$ cat src/rtl/clkmult.sv
// clkmult: clock multiplier for the eurorack-pmod sample-rate core set.
// Measures the period of a gate on sample_in0 with Schmitt thresholds and
// produces x2, x4 and x8 gate trains on sample_out1..3. The trains are
// phase-locked to each accepted rising edge.
// Optional macro CLKMULT_LOCK_OUT_EN: when defined, sample_out0 becomes a
// registered lock indicator (gate-high while running). When undefined,
// sample_out0 mirrors sample_in0 combinationally.
module clkmult #(
  parameter int W_PERIOD      = 16,
  parameter int MAX_PERIOD    = 48000,
  parameter int MIN_PERIOD    = 16,
  parameter int SCHMITT_HI_MV = 2000,
  parameter int SCHMITT_LO_MV = 500,
  parameter int OUT_HI_MV     = 5000
) (
  input  logic               sample_clk,
  input  logic               rst,
  input  logic signed [15:0] sample_in0,
  input  logic signed [15:0] sample_in1,
  input  logic signed [15:0] sample_in2,
  input  logic signed [15:0] sample_in3,
  output logic signed [15:0] sample_out0,
  output logic signed [15:0] sample_out1,
  output logic signed [15:0] sample_out2,
  output logic signed [15:0] sample_out3
);

  // Codes are millivolts with two fractional bits.
  localparam logic signed [15:0] HI     = 16'(SCHMITT_HI_MV * 4);
  localparam logic signed [15:0] LO     = 16'(SCHMITT_LO_MV * 4);
  localparam logic signed [15:0] OUT_HI = 16'(OUT_HI_MV * 4);
  localparam logic [W_PERIOD-1:0] MAX_CNT = W_PERIOD'(MAX_PERIOD);
  localparam logic [W_PERIOD-1:0] MIN_CNT = W_PERIOD'(MIN_PERIOD);
  localparam logic [W_PERIOD-1:0] ONE     = W_PERIOD'(1);

  typedef enum logic [1:0] {
    IDLE    = 2'd0,
    MEASURE = 2'd1,
    RUN     = 2'd2
  } state_t;

  state_t              state_reg, state_next;
  logic                last_hi_reg, last_hi_next;
  logic [W_PERIOD-1:0] cnt_reg, cnt_next;
  logic [W_PERIOD-1:0] period_reg, period_next;
  logic                rise, accept, timeout, resync;
  logic [2:0]          gate;

  // Inputs 1..3 carry no function in this block.
  logic unused_inputs;
  assign unused_inputs = ^{sample_in1, sample_in2, sample_in3};

  // A rise during IDLE always starts a measurement; later rises must be far
  // enough from the previous one to count, otherwise they are glitches.
  assign rise    = (sample_in0 > HI) && !last_hi_reg;
  assign accept  = rise && ((state_reg == IDLE) || (cnt_reg >= MIN_CNT));
  assign timeout = (cnt_reg >= MAX_CNT);

  // Next-state logic: Schmitt trigger, period counter and lock FSM.
  always_comb begin
    state_next   = state_reg;
    last_hi_next = last_hi_reg;
    cnt_next     = cnt_reg;
    period_next  = period_reg;
    resync       = 1'b0;

    if (rise) begin
      last_hi_next = 1'b1;
    end else if ((sample_in0 < LO) && last_hi_reg) begin
      last_hi_next = 1'b0;
    end

    if (accept) begin
      cnt_next = ONE;
    end else if (cnt_reg < MAX_CNT) begin
      cnt_next = cnt_reg + ONE;
    end

    // An accepted rise always wins over a timeout on the same cycle.
    case (state_reg)
      IDLE: begin
        if (accept) state_next = MEASURE;
      end
      MEASURE: begin
        if (accept) begin
          if (timeout) begin
            // Interval overflowed: treat this edge as a fresh first edge.
            state_next = MEASURE;
          end else begin
            state_next  = RUN;
            period_next = cnt_reg;
            resync      = 1'b1;
          end
        end else if (timeout) begin
          state_next  = IDLE;
          period_next = '0;
        end
      end
      RUN: begin
        if (accept) begin
          period_next = cnt_reg;
          resync      = 1'b1;
        end else if (timeout) begin
          state_next  = IDLE;
          period_next = '0;
        end
      end
      default: begin
        state_next  = IDLE;
        period_next = '0;
      end
    endcase
  end

  // State register for the Schmitt trigger, counter and FSM.
  always_ff @(posedge sample_clk) begin
    if (rst) begin
      state_reg   <= IDLE;
      last_hi_reg <= 1'b0;
      cnt_reg     <= '0;
      period_reg  <= '0;
    end else begin
      state_reg   <= state_next;
      last_hi_reg <= last_hi_next;
      cnt_reg     <= cnt_next;
      period_reg  <= period_next;
    end
  end

  // One generator per multiple: gen k emits 2^k pulses per input period.
  genvar gi;
  generate
    for (gi = 0; gi < 3; gi++) begin : gen_mult
      localparam int         K      = gi + 1;
      localparam logic [3:0] PC_MAX = 4'(1 << K);

      logic [W_PERIOD-1:0] ph_reg, ph_next, sub_len;
      logic [3:0]          pc_reg, pc_next;
      logic                gate_reg, gate_next;

      // Phase/pulse counting; once all pulses are emitted the phase freezes
      // so the floor remainder of the period never yields an extra pulse.
      always_comb begin
        sub_len = period_next >> K;
        ph_next = ph_reg;
        pc_next = pc_reg;
        if (resync || (state_next != RUN)) begin
          ph_next = '0;
          pc_next = '0;
        end else if (pc_reg < PC_MAX) begin
          if ((ph_reg + ONE) >= sub_len) begin
            ph_next = '0;
            pc_next = pc_reg + 4'd1;
          end else begin
            ph_next = ph_reg + ONE;
          end
        end
        gate_next = (state_next == RUN) && (pc_next < PC_MAX) &&
                    (ph_next < (sub_len >> 1));
      end

      // Registered phase, pulse count and gate level.
      always_ff @(posedge sample_clk) begin
        if (rst) begin
          ph_reg   <= '0;
          pc_reg   <= '0;
          gate_reg <= 1'b0;
        end else begin
          ph_reg   <= ph_next;
          pc_reg   <= pc_next;
          gate_reg <= gate_next;
        end
      end

      assign gate[gi] = gate_reg;
    end
  endgenerate

  assign sample_out1 = gate[0] ? OUT_HI : 16'sd0;
  assign sample_out2 = gate[1] ? OUT_HI : 16'sd0;
  assign sample_out3 = gate[2] ? OUT_HI : 16'sd0;

`ifdef CLKMULT_LOCK_OUT_EN
  logic lock_reg;

  // Lock indicator aligned with the cycles in which the FSM is in RUN.
  always_ff @(posedge sample_clk) begin
    if (rst) lock_reg <= 1'b0;
    else     lock_reg <= (state_next == RUN);
  end

  assign sample_out0 = lock_reg ? OUT_HI : 16'sd0;
`else
  assign sample_out0 = sample_in0;
`endif

endmodule

$ cat config.mk
export PLATFORM = asap7
export DESIGN_NAME = clkmult
export DESIGN_NICKNAME = d
export VERILOG_FILES = /design/src/rtl/clkmult.sv
export SDC_FILE = /design/constraint.sdc
export NUM_CORES = 1
export LEC_CHECK = 0
export ABC_AREA = 1
export ABC_CLOCK_PERIOD_IN_PS = 890
export BUFFER_PORTS_ARGS = -buffer_cell BUFx2_ASAP7_75t_R
export CAP_MARGIN = 20
export CORE_MARGIN = 1
export CORE_UTILIZATION = 50
export CORNER = BC
export DETAILED_ROUTE_END_ITERATION = 8
export PLACE_DENSITY_LB_ADDON = 0.05
export SETUP_SLACK_MARGIN = 50.0
export SYNTH_ARGS = -nofsm -noshare
export SYNTH_HDL_FRONTEND = slang
export SYNTH_SLANG_ARGS = --single-unit
$ cat constraint.sdc
# times in ps, capacitances in fF
create_clock -name sample_clk -period 890 [get_ports sample_clk]
set_clock_uncertainty 15 [all_clocks]
set_input_delay 178 -clock sample_clk [delete_from_list [all_inputs] [get_ports sample_clk]]
set_output_delay 178 -clock sample_clk [all_outputs]
set_load 2 [all_outputs]
==> results of run 1 <==
## routing by layer
layer | GRT usage [%] | share of wire, %
M7 | 0 | 0
M6 | 0 | 0
M5 | 2.12 | 2.2
M4 | 1.82 | 5.6
M3 | 21.1 | 50
M2 | 24.2 | 42
## synthesized netlist by cell type (16+ instances only)
cell type	instances	area share, %
OA21x2	18	1.2
AND2x2	58	3.4
AOI21x1	97	7.5
NAND3x1	34	3.6
OAI21x1	93	7.2
AO21x1	39	2.3
BUFx2	82	4.0
DFFHQNx1	97	19
AND3x1	67	3.9
INVx1	195	5.7
NAND2x1	201	12
NOR2x1	182	11
XOR2x2	68	7.3
NOR2x2	16	1.6
NOR3x1	20	2.1
## worst max-delay path, cell delays in order
cell and delay, ps:
BUFx2 16, INVx2 9, NAND2x2 10, NOR2x1 9, NAND2x1 13, OAI21x1 15
NAND2x2 25, NOR2x2 50, NAND2x1 26, AOI21x1 16, NAND2x1 45, INVx2 28
NAND2x1 17, OAI21x1 15, INVx1 11, NAND2x1 8, NOR2x1 9, AOI21x1 10
OAI21x1 43, OAI22x1 27, XOR2x2 32, INVx2 8, NAND2x1 11, NOR3x1 11
AOI21x1 12
## metrics by stage
stage | setup slack (ps) | cells
5_1_grt | 226 | 1500
3_5_place_dp | 189 | 1487
3_3_place_gp | 188 | 1487
4_1_cts | 249 | 1500
6_report | 243 | 1500
2_1_floorplan | 325 | 1408
## cells by family after synthesis
family | count (synthesis) | synth area share, %
AO/OA/AOI/OAI | 272 | 20.7
XOR/XNOR | 70 | 7.50
adder cells (fa/ha/maj) | 2 | 0.175
buffers and inverters | 312 | 11.9
flip-flops | 97 | 18.8
other | 1 | 0.0291
AND/OR/NAND/NOR | 622 | 40.8
## worst paths after layout
kind / endpoint / depth (start not counted) / slack (ps)
max: gen_mult[2].gate_reg / 25 / 243
min: gen_mult[2].pc_reg[2] / 1 / 26
max reg2reg: gen_mult[1].gate_reg / 22 / 299
min reg2reg: gen_mult[2].pc_reg[2] / 1 / 26
## power by group
| part | internal (mW) | switching [mW] | leakage, nW | total [mW] |
|---|---|---|---|---|
| clock network | 0.0431 | 0.0579 | 1.33 | 0.101 |
| logic | 0.0145 | 0.0408 | 85.6 | 0.0555 |
| registers | 0.165 | 0.00165 | 16.0 | 0.166 |
| total | 0.222 | 0.100 | 103 | 0.323 |
## final cells by class
cell class | count | area (µm²)
clock buffers | 11 | 1.47
clock inverters | 2 | 0.146
fillers | 1735 | 142
inverters | 214 | 9.74
multi-input cells | 966 | 104
flip-flops and latches | 97 | 28.3
well taps | 126 | 3.67
tie cells | 33 | 1.44
repair buffers | 51 | 3.76
==> out/metrics.csv, run 1 <==
metric,value,unit
status,"complete, no violations",
power,323,µW
r2r_start,cnt_reg[12],
wl_m2,1290,µm
cts_buffer_depth,2,
startpoint,sample_in0[15],
postCtsHoldBufs,0,
setup_violations,0,
start_util,51.1,%
grt_overflow_total,0,
first_global_vias,9305,
drt-initial-drc-count,169,
ys_ff_latch,97,
via_per_inst,6.82,
wl_m4,172,µm
cp.arrival,673,ps
fin_nets,1438,
cts_sinks,97,
fin_crit_sh,72.7,%
clock_latency,52,ps
irDropWorstVdd,763,µV
cts_tree,done,
final_common_cell,NAND2x1,
synth_top_flop_cell,DFFHQNx1,
hpwl,2400,µm
async_flop_share,0,%
worst_pin_slew,186,ps
power.density,2120,nW/µm²
row_count,63,
drive_above_1_share,20.0,%
area_delta_synth_final,1.54,%
grt_max_degree,32,
relSlewSlack,41.9,%
synth_cell_types,39,
cellLeakagePower,103,nW
yosysSeqAreaShare,18.8,%
drc,0,
clk_pin_slew,21,ps
wl_m3,1520,µm
max_freq,1.54,GHz
cp-start-kind,primary input,
yosys_warnings,1,
hold_ws,26.4,ps
largest_register_ffs,48,
avgSynthCellArea,0.109,µm²
coreArea,294,µm²
min_period,647,ps
finalCoreUtilization,51.9,%
worstHoldStart,gen_mult[2].pc_reg[2],
ant_nets,0,
drv_slew,0,
cts_buffers,9,
hold_viol,0,
cp_max_fo,21,
required,915,ps
grt_setup_unrepaired,false,
routed_wirelength,3060,µm
grt_pass1_wl,4720,µm
worstSetupPathType,in -> reg,
dieWidth,19.3,µm
drt_pass1_iterations,3,
die-area,373,µm²
design_area,152,µm²
cap_violations,0,
cts_root_buf,BUFx4,
hold_class,reg -> reg,
post-cts-setup-buffers,0,
place_area,151,µm²
syn_inst,1376,
layout_common_cells,"NAND2x1, INVx1, NOR2x1",
grt_use_total,10.2,%
chipHeight,19.3,µm
endpoint_kind,register,
tns,0,ps
port_buffers,48,
vias,10200,
wl_per_cell,2.04,µm
cts.htree.levels,3,
postCtsResizedCells,0,
diodes,0,
syn_area,150,µm²
ios,130,
gp_congestion,0.562,
Power figures use the tool's default switching activity.
==> run 2: changes to the inputs <==
- ABC_CLOCK_PERIOD_IN_PS: 890 -> 525
- clock period: 890 -> 525 ps (I/O delays scaled with it)
==> run 2 against run 1 <==
Largest power group unchanged. Wire length fell by 2.0%. First-iteration DRC count shrank 43%. Sequential share of layout area down 1.1 points. Largest cell class unchanged. Highest routed layer unchanged. Critical path type unchanged. Worst hold slack better by 0.37 ps.
==> out/metrics.csv, run 2 (synthesis gave the netlist of run 1 again) <==
metric,value,unit,change
status,"complete, no violations",,
hold_class,reg -> reg,,
fin_nets,1534,,+6.7%
worstReg2RegEnd,gen_mult[1].gate_reg,,
power,597,µW,+85%
coreArea,294,µm²,unchanged
hold_depth,1,,unchanged
grt_setup_unrepaired,false,,
place_area,158,µm²,+5.0%
irDropWorstVdd,1460,µV,+91%
worstHoldStart,gen_mult[2].pc_reg[2],,
min_to,gen_mult[2].pc_reg[2],,
drt-initial-drc-count,96,,-43%
hpwl,2490,µm,+3.8%
clock_latency,52,ps,about the same
relSlewSlack,62.6,%,+21 points
cellLeakagePower,118,nW,+14%
largest_register_ffs,48,,unchanged
gp_congestion,0.553,,-1.5%
grt_overflow_total,0,,unchanged
start_util,51.1,%,unchanged
cts_tree,done,,
cts_buffers,9,,unchanged
worst-r2r-cell-count,25,,+14%
setup_violations,0,,unchanged
routed_wirelength,3000,µm,-2.0%
rrSetupSlack,66,ps,-233 ps
drive_above_1_share,26.8,%,+6.8 points
finalCoreUtilization,55.4,%,+3.5 points
wl_m4,166,µm,-3.5%
dieWidth,19.3,µm,unchanged
max_freq,2.16,GHz,
wl_per_cell,1.88,µm,-8.0%
port_buffers,48,,unchanged
postCtsHoldBufs,0,,unchanged
final_common_cell,NAND2x1,,
worstSetupPathType,in -> reg,,
required,550,ps,-365 ps
first_global_vias,9903,,+6.4%
endpoint_kind,register,,
drt_pass1_iterations,3,,unchanged
fillers,1696,,-2.2%
worst_pin_slew,120,ps,-66.1 ps
grt_pass1_wl,4730,µm,+0.11%
die-area,373,µm²,unchanged
row_count,63,,unchanged
vias,10500,,+2.2%
drc,0,,unchanged
clk_pin_slew,26,ps,+5 ps
grt_use_total,9.96,%,-0.22 points
wl_m2,1160,µm,-10%
chipHeight,19.3,µm,unchanged
via_per_inst,6.54,,-4.1%
ant_nets,0,,unchanged
cts.htree.levels,3,,unchanged
power.density,3670,nW/µm²,+73%
cp-start-kind,primary input,,
drv_slew,0,,unchanged
min_period,463,ps,
cts_root_buf,BUFx4,,
cp.arrival,488,ps,-184 ps
cp_max_fo,8,,-62%
r2r_start,cnt_reg[10],,
wl_m3,1610,µm,+5.8%
cts_buffer_depth,2,,unchanged
routed.top_layer,M5,,
fin_crit_sh,88.3,%,
cts_sinks,97,,unchanged
cap_violations,0,,unchanged
ios,130,,unchanged
area_delta_synth_final,8.42,%,
grt_max_degree,30,,-6.3%
hold_viol,0,,unchanged
diodes,0,,unchanged
tns,0,ps,unchanged
layout_common_cells,"NAND2x1, INVx1, NOR2x1",,
design_area,163,µm²,+6.8%
-- run 2: final cells by class --
type | instances | area, µm² | share of cell area, %
Clock buffer | 13 | 1.94 | 1.19
Tie cell | 33 | 1.44 | 0.887
Clock inverter | 3 | 0.306 | 0.188
Inverter | 214 | 9.87 | 6.07
Sequential cell | 97 | 28.4 | 17.4
Multi-Input combinational cell | 966 | 104 | 64.2
Tap cell | 126 | 3.67 | 2.26
Timing Repair Buffer | 147 | 12.7 | 7.79
-- run 2: worst max path at each step --
stage,startpoint,end,slack (ps),cells after the start
floorplan,sample_in0[13],gen_mult[2].gate_reg,41,24
global placement,sample_in0[11],gen_mult[2].gate_reg,4,26
detailed placement,sample_in0[15],gen_mult[0].gate_reg,3,25
CTS,cnt_reg[14],gen_mult[1].gate_reg,51,24
global route,cnt_reg[10],gen_mult[1].gate_reg,49,25
finish,sample_in0[11],gen_mult[1].gate_reg,62,26
-- run 2: report_power, final --
group,internal [mW],switching (mW)
Clock,0.101,0.107
Sequential,0.279,0.00289
Combinational,0.0345,0.0717
Total,0.415,0.181
-- run 2: what timing repair did --
action,4_1_cts,5_1_grt
pin swaps,2,6
endpoints found under the setup margin,3,4
resized for setup,2,16
setup buffers,4,15
-- run 2: layer usage --
metal / up-vias / GRT usage [%]
M1: 4425 / -
M2: 5655 / 21.5
M3: 311 / 23.0
M4: 59 / 1.81
M5: 0 / 1.44
M6: 0 / 0
M7: - / 0
-- run 2: through the flow --
stage | setup WS [ps] | cells | hold slack, ps
2_1_floorplan | 40.6 | 1408 | 24.2
3_3_place_gp | 4.33 | 1564 | 25.7
3_5_place_dp | 3.45 | 1564 | 25.3
4_1_cts | 51.1 | 1584 | 26.9
5_1_grt | 48.8 | 1599 | 28.5
6_report | 61.7 | 1599 | 26.8
-- run 2: critical path, stage by stage --
cell     delay, ps
BUFx2           15
NAND2x2         12
INVx2            5
NAND2x1          9
NOR2x1          13
AOI21x1         19
NAND3x1         21
BUFx6f          23
AOI21x1         11
OAI21x1         14
INVx2           15
NOR2x2          17
NOR2x1          15
INVx1           15
NAND3x1         18
NOR2x1          16
NAND2x1         14
AOI21x1         10
NOR2x1          18
NAND2x1         10
NAND2x1         14
INVx1            7
OA21x2          18
NAND2x1         14
NOR3x1          16
AOI21x1         13
==> run 3: changes to the inputs <==
- REMOVE_ABC_BUFFERS: not set -> 1
==> run 3 against run 2 <==
Utilization down 0.12 points. Worst setup slack worse by 2.4 ps. Die area unchanged. Sequential power about the same. Wire length up 7.4%. Fmax down 0.52%. First-iteration DRC count up 60%. Critical endpoint is now gen_mult[2].gate_reg. Clock-buffer cell count down 1. Largest cell class unchanged. Final cell count down 0.44%. Design area down 0.22%. Worst hold slack worse by 0.11 ps.
==> out/metrics.csv, run 3 (synthesis gave the netlist of run 1 again) <==
metric,value,unit,change
status,"complete, no violations",,
start_util,51.1,%,unchanged
vias,10700,,+2.4%
endpoint_kind,register,,
layout_common_cells,"NAND2x1, INVx1, NOR2x1",,
hold_viol,0,,unchanged
power.density,3590,nW/µm²,-2.2%
cts_root_buf,BUFx4,,
pwr-share-comb,19.0,%,+1.2 points
seq_power_share,48.5,%,+1.2 points
die-area,373,µm²,unchanged
cp-start-kind,primary input,,
min_to,gen_mult[2].pc_reg[2],,
tns,0,ps,unchanged
hold_depth,1,,unchanged
pre_cts_ws,-2.60,ps,-6.05 ps
ios,130,,unchanged
hpwl,2580,µm,+3.8%
cp.arrival,490,ps,about the same
clock_latency,53,ps,about the same
min_period,466,ps,+2.41 ps
setup_violations,0,,unchanged
hold_class,reg -> reg,,
via_per_inst,6.72,,+2.8%
cts_sinks,97,,unchanged
first_global_vias,9788,,-1.2%
drt-initial-drc-count,154,,+60%
coreArea,294,µm²,unchanged
max_freq,2.15,GHz,-0.52%
largest_register_ffs,48,,unchanged
drc,0,,unchanged
finalWorstSetupSlack,59.3,ps,-2.41 ps
wl_per_cell,2.02,µm,+7.9%
worstReg2RegEnd,gen_mult[0].gate_reg,,
worstHoldStart,gen_mult[2].pc_reg[2],,
intPower,402,µW,-3.1%
ant_nets,0,,unchanged
worstSetupPathType,in -> reg,,
clk_pin_slew,23,ps,-2 ps
irDropWorstVdd,1540,µV,+5.7%
dieWidth,19.3,µm,unchanged
worst-r2r-cell-count,26,,+4.0%
clock_power_share,32.5,%,-2.4 points
drv_slew,0,,unchanged
cts_buffers,9,,unchanged
gp_congestion,0.578,,+4.6%
cts_buffer_depth,2,,unchanged
chipHeight,19.3,µm,unchanged
dp.cells,1548,,-1.0%
hold_ws,26.7,ps,-0.111 ps
relSlewSlack,66.2,%,+3.6 points
diodes,0,,unchanged
cellLeakagePower,117,nW,-0.83%
port_buffers,48,,unchanged
grt_max_degree,27,,-10%
rrSetupSlack,66,ps,about the same
cts.htree.levels,3,,unchanged
p_sw_share,30.9,%,+0.52 points
row_count,63,,unchanged
worst_pin_slew,108,ps,-11.7 ps
routed_wirelength,3220,µm,+7.4%
fin_crit_sh,88.7,%,+0.46 points
cp_max_fo,8,,unchanged
r2r_start,cnt_reg[10],,
grt_use_total,10.7,%,+0.74 points
final_common_cell,NAND2x1,,
area_delta_synth_final,8.18,%,
grt_pass1_wl,4990,µm,+5.6%
grt_setup_unrepaired,true,,
cts_tree,done,,
fin_nets,1528,,-0.39%
drt_pass1_iterations,4,,+1
drive_above_1_share,26.0,%,-0.83 points
cap_violations,0,,unchanged
grt_overflow_total,0,,unchanged
switchingPower,180,µW,-0.73%
final_cells,1592,,-0.44%
required,549,ps,about the same
-- run 3: cell types whose count changed in the layout (fill, tap and decap cells not counted), moves of 3 or more --
cell / previous run / this run
BUFx2: 48 / 44
INVx1: 190 / 193
BUFx6f: 8 / 15
BUFx3: 89 / 81
NOR2x2: 20 / 17
NOR2x1: 178 / 181
-- run 3: timing repair --
item,in CTS,in global routing
resized for setup,1,29
pin swaps,3,23
hold buffers,0,0
endpoints found under the setup margin,5,5
setup buffers,5,24
hold endpoints to repair,0,0
-- run 3: stage by stage --
stage	cell area, µm²	util (%)	power [mW]
after floorplan	143	-	0.364
after global placement	157	53.3	0.397
after detailed placement	157	53.3	0.397
after CTS	159	54.1	0.578
after global routing	162	55.2	0.598
final	162	55.2	0.582
-- run 3: how the worst max path moves through the flow --
stage,start,end,depth (start not counted)
after floorplan,sample_in0[14],gen_mult[1].gate_reg,21
after global placement,sample_in0[15],gen_mult[0].gate_reg,24
after detailed placement,sample_in0[15],gen_mult[0].gate_reg,24
after CTS,cnt_reg[10],gen_mult[2].gate_reg,25
after global routing,sample_in0[10],gen_mult[2].gate_reg,26
final,sample_in0[13],gen_mult[2].gate_reg,26
-- run 3: power groups by stage --
stage          clock network (mW)  registers (mW)  logic [mW]
2_1_floorplan                   0           0.293      0.0707
3_3_place_gp                    0           0.294       0.103
3_5_place_dp                    0           0.294       0.103
4_1_cts                     0.192           0.282       0.104
5_1_grt                     0.200           0.282       0.116
6_report                    0.189           0.282       0.111
-- run 3: final cells by class --
cell class	instances	area [µm²]
fillers	1758	132
multi-input cells	966	105
flip-flops and latches	97	28.3
repair buffers	141	12.6
inverters	214	9.80
well taps	126	3.67
clock buffers	12	1.66
tie cells	33	1.44
clock inverters	3	0.248
-- run 3: worst max-delay path, cell delays in order --
cell and delay [ps]:
BUFx3 13, INVx2 6, NAND2x1 9, NOR2x1 9, NAND2x1 12, OAI21x1 14, NAND2x2 17, NOR2x2 21
BUFx6f 21, NOR2x2 9, OAI21x1 16, NAND2x2 17, NOR2x2 22, NOR2x1 19, NOR2x1 15, NAND2x1 11
NAND2x1 8, AOI21x1 11, OAI21x1 12, BUFx3 20, AOI21x1 21, XOR2x1 21, NOR2x1 11, AOI21x1 13
OAI21x1 10, AOI21x1 14
-- run 3: routing by layer --
| metal | GRT usage, % | wire [µm] | vias up |
|---|---|---|---|
| M1 | - | - | 4410 |
| M2 | 26.7 | 1410 | 5893 |
| M3 | 21.4 | 1550 | 360 |
| M4 | 2.10 | 226 | 33 |
| M5 | 1.57 | 35 | 0 |
| M6 | 0 | 0 | 0 |
| M7 | 0 | 0 | - |
